This design was run with a modified .lib file in place of the original IHP SG13G2 PDK's. Gate delays, capacitances and power were changed (see the excerpt below), so these are not the results of the original IHP SG13G2. The PDK's .lef, .gds and wire RC files are unchanged.

<file path="config.mk">
export PLATFORM = ihp-sg13g2
export DESIGN_NAME = down_timer
export DESIGN_NICKNAME = d
export VERILOG_FILES = /design/src/rtl/timer_pkg.sv /design/src/rtl/timer_prescaler.sv /design/src/rtl/down_timer.sv
export SDC_FILE = /design/constraint.sdc
export NUM_CORES = 1
export LEC_CHECK = 0
export ABC_AREA = 1
export BUFFER_PORTS_ARGS = -buffer_cell sg13g2_buf_2
export CAP_MARGIN = 20
export CORE_MARGIN = 35
export CORE_UTILIZATION = 29
export CTS_CLUSTER_SIZE = 8
export DETAILED_ROUTE_END_ITERATION = 10
export LIB_FILES = /design/modified/sg13g2_stdcell_typ_1p20V_25C.lib
export MAX_ROUTING_LAYER = Metal4
export PLACE_DENSITY = 0.58
export SYNTH_ARGS = -nofsm -noshare
export SYNTH_HDL_FRONTEND = slang
export SYNTH_HIERARCHICAL = 1
export SYNTH_SLANG_ARGS = --single-unit
export TNS_END_PERCENT = 100
</file>
<file path="constraint.sdc">
create_clock -name clk -period 1.1 [get_ports clk]
set_input_delay 0.33 -clock clk [delete_from_list [all_inputs] [get_ports clk]]
set_output_delay 0.33 -clock clk [all_outputs]
set_load 0.02 [all_outputs]
</file>
<file path="src/rtl/timer_pkg.sv">
// Shared definitions for the down_timer block: FSM state encoding and default width.
package timer_pkg;

  localparam int DEFAULT_WIDTH = 4;

  typedef enum logic [1:0] {
    ST_IDLE    = 2'd0,
    ST_RUN     = 2'd1,
    ST_EXPIRED = 2'd2
  } state_t;

endpackage

</file>
<file path="src/rtl/timer_prescaler.sv">
// Prescaler for down_timer: wraps every PRESCALE enabled steps and flags the wrap cycle.
// Only instantiated when TIMER_PRESCALE_EN is defined.
module timer_prescaler
  import timer_pkg::*;
#(
  parameter int PRESCALE = 4
) (
  input  logic clk,
  input  logic rst_n,
  input  logic clear,
  input  logic step,
  output logic wrap
);

  // PRESCALE=1 still needs a 1-bit counter; it simply wraps every step.
  localparam int PS_W = (PRESCALE > 1) ? $clog2(PRESCALE) : 1;
  localparam logic [PS_W-1:0] PS_LAST = PS_W'(PRESCALE - 1);

  logic [PS_W-1:0] ps_cnt;

  assign wrap = step && (ps_cnt == PS_LAST);

  always_ff @(posedge clk or negedge rst_n) begin
    if (!rst_n) begin
      ps_cnt <= '0;
    end else if (clear) begin
      ps_cnt <= '0;
    end else if (step) begin
      ps_cnt <= wrap ? '0 : ps_cnt + 1'b1;
    end
  end

endmodule

</file>
<file path="src/rtl/down_timer.sv">
// Loadable down-counter/timer with one-shot and auto-reload modes, combinational tc cascade
// output and registered done pulse. Define TIMER_PRESCALE_EN to add the PRESCALE divider.
module down_timer
  import timer_pkg::*;
#(
  parameter int WIDTH    = DEFAULT_WIDTH,
  parameter int PRESCALE = 4
) (
  input  logic             clk,
  input  logic             rst_n,
  input  logic             en,
  input  logic             load,
  input  logic [WIDTH-1:0] load_val,
  input  logic             clear,
  input  logic             auto_reload,
  output logic [WIDTH-1:0] count,
  output logic             tc,
  output logic             done,
  output logic             busy,
  output logic             zero
);

  state_t           state, state_next;
  logic [WIDTH-1:0] count_next;
  logic [WIDTH-1:0] reload_reg, reload_next;
  logic             done_next;
  logic             dec;
  logic             expire;

`ifdef TIMER_PRESCALE_EN
  logic ps_clear;
  assign ps_clear = clear | load | expire;

  timer_prescaler #(
    .PRESCALE (PRESCALE)
  ) u_prescaler (
    .clk   (clk),
    .rst_n (rst_n),
    .clear (ps_clear),
    .step  ((state == ST_RUN) && en),
    .wrap  (dec)
  );
`else
  // PRESCALE is meaningless without the divider; consume it so the default build stays clean.
  logic unused_prescale;
  assign unused_prescale = ^PRESCALE;
  assign dec = (state == ST_RUN) && en;
`endif

  assign expire = dec && (count == WIDTH'(1));
  assign tc     = expire;
  assign busy   = (state == ST_RUN);

  always_comb begin
    // NOTE: every output of this block gets a default first, so no path can infer a latch.
    state_next  = state;
    count_next  = count;
    reload_next = reload_reg;
    done_next   = 1'b0;

    if (clear) begin
      state_next = ST_IDLE;
      count_next = '0;
    end else if (load) begin
      count_next  = load_val;
      reload_next = load_val;
      if (load_val == '0) begin
        // A zero start expires immediately without ever passing through count==1.
        state_next = ST_EXPIRED;
        done_next  = 1'b1;
      end else begin
        state_next = ST_RUN;
      end
    end else if (dec) begin
      if (expire) begin
        done_next = 1'b1;
        if (auto_reload) begin
          count_next = reload_reg;
        end else begin
          count_next = '0;
          state_next = ST_EXPIRED;
        end
      end else begin
        count_next = count - 1'b1;
      end
    end
  end

  always_ff @(posedge clk or negedge rst_n) begin
    // NOTE: state registers use non-blocking assignments so every flop samples pre-edge values.
    if (!rst_n) begin
      state      <= ST_IDLE;
      count      <= '0;
      reload_reg <= '0;
      done       <= 1'b0;
      zero       <= 1'b1;
    end else begin
      state      <= state_next;
      count      <= count_next;
      reload_reg <= reload_next;
      done       <= done_next;
      zero       <= (count_next == '0);
    end
  end

endmodule
</file>
<file path="ihp-sg13g2_excerpts/config.mk">
# Excerpt of ihp-sg13g2/config.mk
# The design's config.mk overrides what is set with ?=.
export DONT_USE_CELLS += \
sg13g2_lgcp_1 \
sg13g2_sighold \
sg13g2_slgcp_1 \
sg13g2_dfrbp_2
export IO_PLACER_V ?= Metal2
export IO_PLACER_H ?= Metal3
export CORE_MARGIN ?= 17.5
export PLACE_DENSITY ?= 0.65
export MIN_ROUTING_LAYER    ?= Metal2
export MAX_ROUTING_LAYER    ?= Metal5
</file>
<file path="ihp-sg13g2_excerpts/tech.lef">
# Excerpt of ihp-sg13g2/lef/sg13g2_tech.lef
LAYER Metal2
  TYPE ROUTING ;
  DIRECTION VERTICAL ;
  PITCH 0.48 ;
  WIDTH 0.20 ;
END Metal2
LAYER Metal3
  TYPE ROUTING ;
  DIRECTION HORIZONTAL ;
  PITCH 0.42 ;
  WIDTH 0.20 ;
END Metal3
LAYER Metal4
  TYPE ROUTING ;
  DIRECTION VERTICAL ;
  PITCH 0.48 ;
  WIDTH 0.20 ;
END Metal4
LAYER Metal5
  TYPE ROUTING ;
  DIRECTION HORIZONTAL ;
  PITCH 0.42 ;
  WIDTH 0.20 ;
END Metal5
# Excerpt of ihp-sg13g2/lef/sg13g2_stdcell.lef
SITE CoreSite
  CLASS CORE ;
  SIZE 0.48 BY 3.78 ;
END CoreSite
</file>
<file path="ihp-sg13g2_excerpts/setRC.tcl">
# Excerpt of ihp-sg13g2/setRC.tcl
# Resistance in kohm and capacitance in pF, per um of wire. Final timing uses extracted values instead.
set_layer_rc -layer Metal2 -resistance 2.53519E-03 -capacitance 1.69121E-04
set_layer_rc -layer Metal3 -resistance 1.54329E-03 -capacitance 1.82832E-04
set_layer_rc -layer Metal4 -resistance 6.31424E-04 -capacitance 1.66454E-04
set_layer_rc -layer Metal5 -resistance 6.84051E-04 -capacitance 8.57431E-05
set_wire_rc -signal -resistance 2.07259E-03 -capacitance 1.73072E-04
set_wire_rc -clock -resistance 2.48603E-03 -capacitance 1.44812E-04
</file>
<file path="ihp-sg13g2_excerpts/modified/cells.lib">
/* modified .lib (not the original values) */
/* An excerpt, not the whole library; the values are the modified ones that the flow read. Cells:
   for some kinds of gate, the type with the most instances after synthesis (run 1). Some cells of
   the worst setup path after synthesis (run 1) are included. Some of that path's arcs have their
   delay table, with only the index points near the path's slews and loads. The other tables are
   samples, cut to their first index points. Other cells, attributes and tables are omitted. */
/* /design/modified/sg13g2_stdcell_typ_1p20V_25C.lib (modified) */
library (sg13g2_stdcell_typ_1p20V_25C) {
  delay_model : table_lookup;
  capacitive_load_unit (1,pf);
  leakage_power_unit : "1pW";
  time_unit : "1ns";
  voltage_unit : "1V";
  input_threshold_pct_fall : 50;
  input_threshold_pct_rise : 50;
  nom_voltage : 1.2;
  output_threshold_pct_fall : 50;
  output_threshold_pct_rise : 50;
  slew_lower_threshold_pct_fall : 20;
  slew_lower_threshold_pct_rise : 20;
  slew_upper_threshold_pct_fall : 80;
  slew_upper_threshold_pct_rise : 80;
  power_lut_template (POWER_7x7ds1) {
    variable_1 : input_transition_time;
    variable_2 : total_output_net_capacitance;
  }
  lu_table_template (TIMING_DELAY_7x7ds1) {
    variable_1 : input_net_transition;
    variable_2 : total_output_net_capacitance;
  }
  power_lut_template (passive_POWER_7x1ds1) {
    variable_1 : input_transition_time;
  }
  cell (sg13g2_a21oi_1) {
    area : 9.072;
    cell_leakage_power : 54.949;
    pin (Y) {
      direction : "output";
      function : "!((A1*A2)+B1)";
      timing () {
        related_pin : "A1";
        timing_sense : negative_unate;
        timing_type : combinational;
        cell_rise (TIMING_DELAY_7x7ds1) {
          index_1 ("0.0186, 0.0966, 0.174");
          index_2 ("0.001, 0.0234");
          values ( \
            "0.0558231, 0.212657", \
            "0.0864509, 0.251283", \
            "0.103217, 0.283758" \
          );
        }
      }
    }
    pin (A1) {
      direction : "input";
      capacitance : 0.00274267;
      rise_capacitance : 0.00271719;
      fall_capacitance : 0.00276815;
    }
    pin (A2) {
      direction : "input";
      capacitance : 0.00277504;
      rise_capacitance : 0.0028172;
      fall_capacitance : 0.00273288;
    }
    pin (B1) {
      direction : "input";
      capacitance : 0.00261924;
      rise_capacitance : 0.00268341;
      fall_capacitance : 0.00255509;
    }
  }
  cell (sg13g2_and2_1) {
    area : 9.072;
    cell_leakage_power : 116.969;
    pin (X) {
      direction : "output";
      function : "(A*B)";
    }
    pin (A) {
      direction : "input";
      capacitance : 0.00305107;
      rise_capacitance : 0.00305324;
      fall_capacitance : 0.00304889;
    }
    pin (B) {
      direction : "input";
      capacitance : 0.00304334;
      rise_capacitance : 0.0031074;
      fall_capacitance : 0.00297929;
    }
  }
  cell (sg13g2_and3_1) {
    area : 12.7008;
    pin (X) {
      direction : "output";
      function : "(A*B*C)";
      timing () {
        related_pin : "C";
        timing_sense : positive_unate;
        timing_type : combinational;
        cell_rise (TIMING_DELAY_7x7ds1) {
          index_1 ("0.0186, 0.0966");
          index_2 ("0.001, 0.0234, 0.039");
          values ( \
            "0.0792838, 0.137309, 0.171271", \
            "0.10164, 0.160168, 0.194055" \
          );
        }
      }
    }
    pin (A) {
      direction : "input";
      capacitance : 0.00304286;
      rise_capacitance : 0.00303432;
      fall_capacitance : 0.0030514;
    }
    pin (B) {
      direction : "input";
      capacitance : 0.00301729;
      rise_capacitance : 0.00306784;
      fall_capacitance : 0.00296675;
    }
    pin (C) {
      direction : "input";
      capacitance : 0.00302698;
      rise_capacitance : 0.00309193;
      fall_capacitance : 0.00296202;
    }
  }
  cell (sg13g2_buf_8) {
    area : 23.5872;
    cell_leakage_power : 471.029;
    pin (X) {
      direction : "output";
      function : "A";
      timing () {
        related_pin : "A";
        timing_sense : positive_unate;
        timing_type : combinational;
        cell_rise (TIMING_DELAY_7x7ds1) {
          index_1 ("0.0186, 0.0966");
          index_2 ("0.001, 0.1872, 0.312");
          values ( \
            "0.0575465, 0.132572, 0.177755", \
            "0.0964889, 0.172726, 0.217755" \
          );
        }
      }
    }
    pin (A) {
      direction : "input";
      capacitance : 0.00779486;
      rise_capacitance : 0.00792505;
      fall_capacitance : 0.00766468;
    }
  }
  cell (sg13g2_dfrbpq_1) {
    area : 48.9888;
    cell_leakage_power : 311.415;
    pin (Q) {
      direction : "output";
      function : "IQ";
      timing () {
        related_pin : "CLK";
        timing_sense : non_unate;
        timing_type : rising_edge;
        cell_rise (TIMING_DELAY_7x7ds1) {
          index_1 ("0.0186, 0.0966");
          index_2 ("0.001, 0.0234");
          values ( \
            "0.12036, 0.170598", \
            "0.14929, 0.199971" \
          );
        }
      }
    }
    pin (CLK) {
      direction : "input";
      capacitance : 0.00329592;
      rise_capacitance : 0.00353353;
      fall_capacitance : 0.00301871;
      internal_power () {
        rise_power (passive_POWER_7x1ds1) {
          index_1 ("0.0186, 0.0966, 0.174");
          values ( \
            "0.0118201, 0.0114067, 0.011435" \
          );
        }
      }
    }
    pin (D) {
      direction : "input";
      capacitance : 0.00168935;
      rise_capacitance : 0.00167734;
      fall_capacitance : 0.00170137;
    }
    pin (RESET_B) {
      direction : "input";
      capacitance : 0.00605313;
      rise_capacitance : 0.00606494;
      fall_capacitance : 0.00604327;
    }
    ff (IQ,IQN) {
      clear : "RESET_B'";
      clocked_on : "CLK";
      next_state : "D";
    }
  }
  cell (sg13g2_inv_1) {
    area : 5.4432;
    cell_leakage_power : 40.322;
    pin (Y) {
      direction : "output";
      function : "!(A)";
      timing () {
        related_pin : "A";
        timing_sense : negative_unate;
        timing_type : combinational;
        cell_rise (TIMING_DELAY_7x7ds1) {
          index_1 ("0.0186, 0.0966, 0.174");
          index_2 ("0.001, 0.0234");
          values ( \
            "0.0300245, 0.123949", \
            "0.0581568, 0.185973", \
            "0.0722106, 0.235104" \
          );
        }
      }
      internal_power () {
        related_pin : "A";
        rise_power (POWER_7x7ds1) {
          index_1 ("0.0186, 0.0966, 0.174");
          index_2 ("0.001, 0.0234, 0.039");
          values ( \
            "0.001488, 0.00191348, 0.00190763", \
            "0.00148756, 0.00167663, 0.00175176", \
            "0.00166737, 0.00162205, 0.00166743" \
          );
        }
      }
    }
    pin (A) {
      direction : "input";
      capacitance : 0.00344094;
      rise_capacitance : 0.00350304;
      fall_capacitance : 0.00337885;
    }
  }
  cell (sg13g2_nand2_1) {
    area : 7.2576;
    cell_leakage_power : 81.2456;
    pin (Y) {
      direction : "output";
      function : "!(A*B)";
      timing () {
        related_pin : "B";
        timing_sense : negative_unate;
        timing_type : combinational;
        cell_fall (TIMING_DELAY_7x7ds1) {
          index_1 ("0.0186, 0.0966");
          index_2 ("0.001, 0.0234");
          values ( \
            "0.0399694, 0.14612", \
            "0.0680516, 0.188168" \
          );
        }
      }
      internal_power () {
        related_pin : "B";
        rise_power (POWER_7x7ds1) {
          index_1 ("0.0186, 0.0966");
          index_2 ("0.001, 0.0234");
          values ( \
            "0.00308822, 0.0033218", \
            "0.00284671, 0.00310629" \
          );
        }
      }
    }
    pin (A) {
      direction : "input";
      capacitance : 0.00274163;
      rise_capacitance : 0.00278126;
      fall_capacitance : 0.00270201;
    }
    pin (B) {
      direction : "input";
      capacitance : 0.00282921;
      rise_capacitance : 0.00294123;
      fall_capacitance : 0.00271719;
    }
  }
  cell (sg13g2_nor2_2) {
    area : 10.8864;
    cell_leakage_power : 144.299;
    pin (Y) {
      direction : "output";
      function : "!(A+B)";
      timing () {
        related_pin : "A";
        timing_sense : negative_unate;
        timing_type : combinational;
        cell_rise (TIMING_DELAY_7x7ds1) {
          index_1 ("0.0186, 0.0966, 0.174");
          index_2 ("0.001, 0.0234");
          values ( \
            "0.0504251, 0.13594", \
            "0.080292, 0.175229", \
            "0.0954757, 0.205734" \
          );
        }
      }
    }
    pin (A) {
      direction : "input";
      capacitance : 0.00702202;
      rise_capacitance : 0.0069667;
      fall_capacitance : 0.00707734;
    }
    pin (B) {
      direction : "input";
      capacitance : 0.00678123;
      rise_capacitance : 0.00695886;
      fall_capacitance : 0.00660359;
    }
  }
  cell (sg13g2_o21ai_1) {
    area : 9.072;
    cell_leakage_power : 70.9184;
    pin (Y) {
      direction : "output";
      function : "!((A1+A2)*B1)";
      timing () {
        related_pin : "A1";
        timing_sense : negative_unate;
        timing_type : combinational;
        cell_rise (TIMING_DELAY_7x7ds1) {
          index_1 ("0.0186, 0.0966, 0.174");
          index_2 ("0.001, 0.0234");
          values ( \
            "0.0735256, 0.24599", \
            "0.104883, 0.281635", \
            "0.125272, 0.312142" \
          );
        }
      }
    }
    pin (A1) {
      direction : "input";
      capacitance : 0.00300068;
      rise_capacitance : 0.00308312;
      fall_capacitance : 0.00291824;
    }
    pin (A2) {
      direction : "input";
      capacitance : 0.00297313;
      rise_capacitance : 0.00313951;
      fall_capacitance : 0.00280676;
    }
    pin (B1) {
      direction : "input";
      capacitance : 0.00285657;
      rise_capacitance : 0.00293666;
      fall_capacitance : 0.00277648;
    }
  }
  cell (sg13g2_xnor2_1) {
    area : 14.5152;
    cell_leakage_power : 149.971;
    pin (Y) {
      direction : "output";
      function : "!(A^B)";
      timing () {
        related_pin : "A";
        timing_sense : non_unate;
        timing_type : combinational;
        cell_rise (TIMING_DELAY_7x7ds1) {
          index_1 ("0.0186, 0.0966");
          index_2 ("0.001, 0.0234");
          values ( \
            "0.0810502, 0.277758", \
            "0.122087, 0.325689" \
          );
        }
      }
    }
    pin (A) {
      direction : "input";
      capacitance : 0.0047223;
      rise_capacitance : 0.00475018;
      fall_capacitance : 0.00469442;
    }
    pin (B) {
      direction : "input";
      capacitance : 0.00427418;
      rise_capacitance : 0.00429207;
      fall_capacitance : 0.00425629;
    }
  }
}
</file>
# results with the modified .lib
# == The excerpt's cells in the synthesized netlist (run 1) ==
# synth_cells_by_type
cell_type,count,area_um2
nand2_1,16,116.1
inv_1,15,81.6
dfrbpq_1,12,587.9
o21ai_1,6,54.4
a21oi_1,5,45.4
and2_1,4,36.3
nor2_2,3,32.7
and3_1,2,25.4
buf_8,1,23.6
xnor2_1,1,14.5
other types (8),15,154.2
total,80,1172.1

# == Slew, load and delay along the worst setup path after synthesis (run 1) ==
# OpenSTA, ideal clock, no wires.
# synth_launch
kind,input -> output
input_arrival_ns,0.3300
# synth_path_arcs
cell_type,arc,edges,in_slew_ns,load_pF,cell_delay_ns,out_arrival_ns
and3_1,C to X,rise to rise,0.0000,0.0079,0.0918,0.4218
buf_8,A to X,rise to rise,0.0392,0.0299,0.0795,0.5014
nand2_1,B to Y,rise to fall,0.0301,0.0095,0.0853,0.5867
inv_1,A to Y,fall to rise,0.0787,0.0227,0.1681,0.7548
# synth_path_end
arrival_time_ns,0.7548
required_ns,0.7700
slack_ns,0.0152

# results with the modified .lib
==> impl_metrics.csv, run 1 <==
group,metric,value,unit
critical_path,reg2reg_depth,9,
critical_path,rr_endpoint,"zero$_DFF_PN1_",
synthesis,synth_top_area_share,0.502,
detailed_routing,routed.top_layer,"Metal4",
critical_path,slowest_stage,"dfrbpq_2",
outcome,status,"finished, final reports clean",
power,pwr_density_cell,682,mW/mm^2
clock_network,htree_levels,1,
detailed_routing,wl_per_cell,21.8,um
detailed_routing,vias,616,
run,drv_cap,0,
synthesis,synth_top_area_cell,"dfrbpq_1",
critical_path,rrSetupSlack,0.10,ns
timing,fin_setup_tns,0,ns
timing,hold_violations,0,
global_route,grt_pass1_vias,620,
detailed_routing,route.detailed.drc,0,
detailed_routing,drtIter0Drc,27,
timing,drv_slew,0,
synthesis,synth_comb_area_leader,"simple AND/OR/NAND/NOR gates",
cells_and_area,syn2layout_area_growth,33.1,%
min_path,hold_path_end,"reload_reg[0]$_DFFE_PN0P_",
timing,grt_setup_unrepaired,"true",
critical_path,max_stage_delay,0.16,ns
critical_path,start_kind,"flip-flop",
global_route,grt_pass1_wl,4.00,mm
detailed_routing,first_pass_iters,4,
synthesis,ys_seq_area_frac,0.502,
floorplanning,die_h,134,um
timing,relSlewSlack,0.935,
timing,period_needed,1.08,ns
detailed_routing,wl_metal3,1.16,mm
placement,port-buffer-count,17,
detailed_routing,wirelength,2.71,mm
min_path,worstHoldStart,"reload_reg[0]$_DFFE_PN0P_",
floorplanning,start_util,0.306,
floorplanning,row_count,16,
clock_network,cts_tree,"done",
critical_path,crit_arrival,0.75,ns
global_route,grt_remaining_overflow,0,
clock_network,clock_sinks,12,
floorplanning,taps,0,
clock_network,cts_buffer_depth,2,
detailed_routing,antenna_left,0,
timing,skew,0.00616,ns
power,power_leakage,99.3,nW
cells_and_area,nets,136,
critical_path,critPathKind,"reg -> out",
floorplanning,dieWidth,134,um
cells_and_area,final_area,0.00156,mm^2
detailed_routing,metal2_length,1.49,mm
synthesis,syn_avg_cell_area,14.7,um^2
synthesis,synth_xor_area_frac,0.0124,
timing,fmax,0.924,GHz
clock_network,worstSkewPairLatency,0.17,ns
synthesis,syn-cell-area,0.00117,mm^2
critical_path,end_kind,"output port",
synthesis,synth_compound_area_frac,0.0960,
critical_path,worstPathCellList,"nor2_2 > and2_2 > nand2_2 > inv_2 > buf_8",
placement,dp_hpwl,2.27,mm
min_path,whs_path_depth,2,
synthesis,synth.distinct_cells,18,
power,peakVddDrop,4.06,mV
cells_and_area,antennaDiodeCount,0,
timing,drv_fanout,0,
synthesis,synth_nets,90,
clock_network,clk_pin_slew,0.07,ns
synthesis,ys_ff_latch,12,
global_route,antenna_found_initial,0,
timing,setup_viol,0,
synthesis,synthCells,80,
global_route,grt_use_total,0.0289,
placement,gp_congestion,0.599,
critical_path,r2r-start,"state[1]$_DFFE_PN0P_",
cells_and_area,drive_gt1_frac,0.306,
synthesis,synth_area_leaders,"dfrbpq_1, nand2_1, inv_1, o21ai_1, a21oi_1",
synthesis,yosys_warnings,3,
detailed_routing,via_per_inst,4.97,
timing,timing.final.crit_share,0.984,
cells_and_area,final_common_cell,"buf_2",
timing,worstMarginPinSlew,0.164,ns
clock_network,cts_root_buf,"buf_2",
synthesis,synth_simple_gate_area_frac,0.291,
floorplanning,coreArea,0.00383,mm^2
critical_path,crit_required,0.77,ns
min_path,min_path_type,"reg -> reg",
critical_path,cp_max_fo,3,
cells_and_area,mostFrequentLayoutCells,"buf_2, buf_1, nand2_1, inv_1, dfrbpq_1",
detailed_routing,metal4WireLength,64,um
synthesis,muxShareOfSynthArea,0,
floorplanning,dieArea,0.0178,mm^2
global_route,grt_max_degree,8,
floorplanning,io_pins,18,
clock_network,cts_made_buffers,3,
placement,placed_cell_area,0.00147,mm^2
-- layer usage --
metal / vias to the layer above / global-route usage
Metal2: 255 / 0.0523
Metal4: 0 / 0
Metal3: 8 / 0.0333
Metal5: - / -
Metal1: 353 / -
-- kinds of logic after synthesis --
| family | count (synthesis) |
|---|---|
| and+or+nand+nor | 38 |
| buffers and inverters | 17 |
| AOI/OAI and AO/OA | 12 |
| DFF | 12 |
| xor gates and xnor gates | 1 |
-- cell usage after synthesis --
library cell  instances
nor4_1                1
nand2_2               3
and2_1                4
nor3_1                1
nor2_2                3
nand2_1              16
buf_8                 1
xnor2_1               1
o21ai_1               6
nand4_1               4
and3_1                2
a21o_1                1
inv_1                15
a21oi_1               5
dfrbpq_1             12
inv_4                 1
nor2_1                1
nand3_1               3
-- cell type report --
| type | instances | area, um^2 |
|---|---|---|
| fill | 251 | 2270 |
| sequential | 12 | 591 |
| multi-input combinational | 51 | 474 |
| timing repair buffer | 42 | 372 |
| inverter | 16 | 96.2 |
| clock buffer | 3 | 27.2 |
-- stage by stage --
stage | worst slack, ns | power (mW) | hold WS [ns] | instances | utilization
floorplan | 0.0152 | 0.787 | 0.238 | 80 | -
global placement | -0.0583 | 0.872 | 0.264 | 116 | 0.384
detailed placement | -0.0842 | 0.876 | 0.270 | 116 | 0.384
CTS | 0.00229 | 1.07 | 0.291 | 122 | 0.403
global route | -0.0408 | 1.10 | 0.300 | 124 | 0.407
finish | 0.0179 | 1.06 | 0.283 | 124 | 0.407
-- report_power, final --
group / switching, mW / total, mW / internal (mW)
Clock: 0.0897 / 0.188 / 0.0986
Sequential: 0.0142 / 0.690 / 0.676
Combinational: 0.0799 / 0.185 / 0.105
-- critical path: cells and delay by family (launching register included) --
kind / cells / cell delay, ns
buffers and inverters: 2 / 0.14
flip-flops: 1 / 0.16
AND/OR/NAND/NOR: 3 / 0.26
-- what timing repair did --
item / 4_1_cts / 5_1_grt
pin swaps: 1 / 2
endpoints found under the setup margin: 1 / 2
resized for setup: 6 / 2
setup buffers: 3 / 2
hold buffers: 0 / 0
-- worst max-delay path by stage --
stage          slack, ns          startpoint  depth (start not counted)        endpoint
2_1_floorplan       0.02                  en                          4              tc
3_3_place_gp       -0.06                  en                          9  zero$_DFF_PN1_
3_5_place_dp       -0.08                  en                          9  zero$_DFF_PN1_
4_1_cts            0.002  count[1]$_DFF_PN0_                          5              tc
5_1_grt            -0.04  count[2]$_DFF_PN0_                          5              tc
6_report            0.02  count[2]$_DFF_PN0_                          5              tc
(Power assumes the default switching activity.)
==> inputs of run 2 (changes only) <==
Settings changed: REMOVE_ABC_BUFFERS set to 1.
# results with the modified .lib
==> impl_metrics.csv, run 2 (synthesis gave the netlist of run 1 again) <==
group,metric,value,unit
floorplanning,start_util,0.306,
cells_and_area,syn2layout_area_growth,35.9,%
cells_and_area,drive_gt1_frac,0.328,
floorplanning,coreArea,0.00383,mm^2
detailed_routing,wl_per_cell,22.3,um
clock_network,htree_levels,1,
clock_network,holdBufCountCts,0,
power,peakVddDrop,4.54,mV
power,combPwrFrac,0.174,
detailed_routing,via_per_inst,5.23,
run,drv_cap,0,
detailed_routing,wirelength,2.85,mm
cells_and_area,mostFrequentLayoutCells,"buf_1, buf_2, nand2_1, inv_1, dfrbpq_1",
power,pwr_density_cell,675,mW/mm^2
global_route,grt_remaining_overflow,0,
global_route,antenna_found_initial,0,
detailed_routing,drtIter0Drc,39,
clock_network,cts_made_buffers,3,
detailed_routing,first_pass_iters,4,
power,swShare,0.180,
placement,dp_hpwl,2.24,mm
clock_network,clk_pin_slew,0.07,ns
power,power_switching,0.193,mW
floorplanning,taps,0,
critical_path,end_kind,"output port",
detailed_routing,antenna_left,0,
global_route,grt_pass1_wl,4.06,mm
global_route,grt_pass1_vias,634,
critical_path,max_stage_delay,0.13,ns
timing,drv_slew,0,
cells_and_area,fin_cells,128,
global_route,grt_max_degree,9,
critical_path,cp_max_fo,6,
timing,relSlewSlack,0.923,
floorplanning,io_pins,18,
min_path,min_path_type,"reg -> reg",
clock_network,worstSkewPairLatency,0.18,ns
detailed_routing,vias,670,
critical_path,slowest_stage,"and3_2",
critical_path,start_kind,"input pin",
power,p_seq_frac,0.646,
critical_path,rrSetupSlack,0.07,ns
placement,gp_congestion,0.598,
critical_path,worstPathCellList,"buf_2 > and3_2 > nand2_2 > inv_2 > buf_8",
cells_and_area,final_common_cell,"buf_1",
detailed_routing,route.detailed.drc,0,
global_route,grt_use_total,0.0295,
critical_path,crit_required,0.77,ns
timing,drv_fanout,0,
clock_network,cts_tree,"done",
clock_network,cts_buffer_depth,2,
power,power_leakage,95.8,nW
critical_path,critPathKind,"in -> out",
timing,hold_violations,0,
floorplanning,dieWidth,134,um
timing,timing.final.crit_share,0.982,
timing,setup_viol,0,
clock_network,cts_root_buf,"buf_2",
floorplanning,dieArea,0.0178,mm^2
placement,port-buffer-count,17,
power,internal-power,0.881,mW
timing,worst_slack,0.0195,ns
outcome,status,"finished, final reports clean",
power,pwr-share-clk,0.180,
cells_and_area,antennaDiodeCount,0,
timing,skew,0.00545,ns
critical_path,crit_buf_inv,3,
placement,dp_slack,-0.105,ns
critical_path,cp_top_family,"buffers and inverters",
floorplanning,row_count,16,
clock_network,clock_sinks,12,
floorplanning,die_h,134,um
cells_and_area,nets,140,
critical_path,crit_arrival,0.75,ns
placement,place_inst,116,
timing,grt_setup_unrepaired,"true",
timing,period_needed,1.08,ns
timing,fmax,0.925,GHz
timing,worstMarginPinSlew,0.192,ns
## run 2: area by class of cell
cell class	count	area [um^2]
fillers	262	2240
flip-flops and latches	12	597
multi-input cells	51	484
repair buffers	46	385
inverters	16	99.8
clock buffers	3	27.2
## run 2: metal layers
metal,wire [um],vias to the layer above,track usage
Metal1,-,363,-
Metal2,1600,286,0.0551
Metal3,1170,21,0.0327
Metal4,85,0,0
Metal5,0,-,-
## run 2: power groups by stage
| stage | registers [mW] | clock network [mW] | logic (mW) |
|---|---|---|---|
| after CTS | 0.690 | 0.202 | 0.179 |
| final | 0.694 | 0.194 | 0.187 |
| after floorplan | 0.705 | 0 | 0.0747 |
| after global placement | 0.702 | 0 | 0.168 |
| after global routing | 0.695 | 0.214 | 0.203 |
| after detailed placement | 0.702 | 0 | 0.169 |
## run 2: path summary, 6_finish.rpt
path / start / endpoint / cells after the start
max in group asynchronous: rst_n / zero$_DFF_PN1_ / 2
setup / recovery: en / tc / 5
hold / removal: state[1]$_DFFE_PN0P_ / state[1]$_DFFE_PN0P_ / 2
min in group asynchronous: rst_n / reload_reg[1]$_DFFE_PN0P_ / 1
setup reg to reg: state[1]$_DFFE_PN0P_ / zero$_DFF_PN1_ / 9
hold reg to reg: state[1]$_DFFE_PN0P_ / state[1]$_DFFE_PN0P_ / 2
## run 2: worst min-delay path: stages (launching register included)
cell	delay [ns]
dfrbpq_2	0.16
inv_4	0.04
a21oi_2	0.06
## run 2: timing repair
| item | 4_1_cts | 5_1_grt |
|---|---|---|
| pin swaps | 1 | 3 |
| endpoints found under the setup margin | 1 | 3 |
| resized for setup | 8 | 6 |
| setup buffers | 6 | 5 |
## run 2: per-stage QoR
stage	power, mW	area (um^2)	util	setup TNS, ns	hold slack (ns)
2_1_floorplan	0.780	1150	-	0	0.238
3_3_place_gp	0.870	1450	0.379	-0.269	0.268
3_5_place_dp	0.872	1450	0.379	-0.348	0.266
4_1_cts	1.07	1550	0.405	0	0.283
5_1_grt	1.11	1590	0.416	-0.0465	0.301
6_report	1.07	1590	0.416	0	0.287
==> inputs of run 3 (changes only) <==
Settings changed: CTS_BUF_LIST set to sg13g2_buf_4.
# results with the modified .lib
==> impl_metrics.csv, run 3 (synthesis gave the netlist of run 1 again) <==
group,metric,value,unit
outcome,status,"finished, final reports clean",
timing,period_needed,1.10,ns
min_path,whs_path_depth,2,
power,peakVddDrop,8.19,mV
clock_network,htree_levels,1,
timing,worstMarginPinSlew,0.177,ns
floorplanning,row_count,16,
critical_path,cp_max_fo,6,
global_route,grt_pass1_vias,632,
cells_and_area,drive_gt1_frac,0.315,
run,drv_cap,0,
clock_network,holdBufCountCts,0,
detailed_routing,drtIter0Drc,37,
timing,relSlewSlack,0.929,
clock_network,clk_pin_slew,0.05,ns
timing,skew,0.00319,ns
floorplanning,dieWidth,134,um
detailed_routing,first_pass_iters,4,
critical_path,critPathKind,"in -> out",
critical_path,crit_required,0.77,ns
placement,place_inst,116,
cells_and_area,mostFrequentLayoutCells,"buf_1, buf_2, nand2_1, inv_1, dfrbpq_1",
clock_network,cts_root_buf,"buf_4",
critical_path,reg2reg_depth,9,
timing,drv_slew,0,
floorplanning,die_h,134,um
power,pwr_density_cell,727,mW/mm^2
power,finalPower,1.16,mW
critical_path,start_kind,"input pin",
critical_path,rr_endpoint,"zero$_DFF_PN1_",
floorplanning,taps,0,
power,combPwrFrac,0.159,
clock_network,cts_buffer_depth,2,
min_path,min_path_type,"reg -> reg",
placement,dp_hpwl,2.24,mm
detailed_routing,via_per_inst,5.16,
cells_and_area,syn2layout_area_growth,36.1,%
floorplanning,io_pins,18,
placement,placed_cell_area,0.00145,mm^2
floorplanning,start_util,0.306,
power,internal-power,0.965,mW
cells_and_area,nets,139,
placement,dp_slack,-0.105,ns
clock_network,worstSkewPairLatency,0.18,ns
critical_path,end_kind,"output port",
power,power_switching,0.195,mW
cells_and_area,final_area,0.00159,mm^2
global_route,grt_pass1_wl,4.05,mm
clock_network,cts_tree,"done",
critical_path,crit_arrival,0.77,ns
clock_network,cts_made_buffers,3,
floorplanning,coreArea,0.00383,mm^2
detailed_routing,antenna_left,0,
power,power_leakage,95.9,nW
timing,fin_setup_tns,0,ns
detailed_routing,wl_per_cell,22.4,um
min_path,worstHoldStart,"state[0]$_DFFE_PN0P_",
power,p_seq_frac,0.601,
critical_path,r2r-start,"state[1]$_DFFE_PN0P_",
timing,setup_viol,0,
power,pwr-share-clk,0.240,
cells_and_area,final_common_cell,"buf_1",
global_route,grt_max_degree,9,
detailed_routing,wirelength,2.84,mm
placement,gp_congestion,0.598,
cells_and_area,antennaDiodeCount,0,
timing,timing.final.crit_share,0.998,
global_route,grt_use_total,0.0295,
timing,worst_slack,0.00245,ns
global_route,antenna_found_initial,0,
power,swShare,0.168,
clock_network,clock_sinks,12,
floorplanning,dieArea,0.0178,mm^2
detailed_routing,route.detailed.drc,0,
cells_and_area,fin_cells,127,
timing,drv_fanout,0,
timing,hold_violations,0,
min_path,hold_path_end,"state[0]$_DFFE_PN0P_",
detailed_routing,vias,655,
placement,port-buffer-count,17,
timing,fmax,0.911,GHz
critical_path,rrSetupSlack,0.07,ns
global_route,grt_remaining_overflow,0,
==> run 3: cell count changes in the layout (fill, tap and decap cells not counted) <==
cell | previous run | this run
buf_2 | 22 | 19
buf_4 | 0 | 3
dfrbpq_1 | 7 | 9
dfrbpq_2 | 5 | 3
buf_1 | 26 | 25
inv_2 | 1 | 2
inv_4 | 2 | 1
==> run 3: layer usage <==
layer	vias to the layer above	track usage	wire [um]
Metal2	287	0.0548	1640
Metal1	360	-	-
Metal4	0	0	31
Metal3	8	0.0327	1180
Metal5	-	-	0
==> run 3: timing repair <==
item	CTS	global route
gates resized for setup	6	5
pin swaps	1	3
setup buffers	5	5
setup endpoints to repair	1	3
==> run 3: worst max path at each step <==
stage,startpoint,end,cells after the start
2_1_floorplan,en,tc,3
3_3_place_gp,en,zero$_DFF_PN1_,8
3_5_place_dp,en,zero$_DFF_PN1_,8
4_1_cts,count[3]$_DFF_PN0_,state[0]$_DFFE_PN0P_,13
5_1_grt,count[3]$_DFF_PN0_,tc,6
6_report,en,tc,5
==> run 3: metrics by stage <==
stage	hold slack, ns	util
after floorplan	0.238	-
after global placement	0.268	0.379
after detailed placement	0.266	0.379
after CTS	0.277	0.406
after global routing	0.293	0.416
final	0.281	0.416
==> run 3: cell type report <==
class                      instances  area (um^2)
inverter                          16         96.2
timing repair buffer              45          377
sequential                        12          593
clock buffer                       3         43.5
fill                             263         2240
multi-input combinational         51          484
==> run 3: power by group through the flow <==
| stage | logic, mW | clock network (mW) | registers (mW) |
|---|---|---|---|
| 3_5_place_dp | 0.169 | 0 | 0.702 |
| 3_3_place_gp | 0.168 | 0 | 0.702 |
| 6_report | 0.185 | 0.279 | 0.697 |
| 4_1_cts | 0.177 | 0.287 | 0.694 |
| 5_1_grt | 0.200 | 0.299 | 0.699 |
| 2_1_floorplan | 0.0747 | 0 | 0.705 |
==> run 3: critical path: stages <==
cell and delay [ns]:
buf_2 0.05, and3_2 0.13, nand2_2 0.08, inv_2 0.08
buf_8 0.09
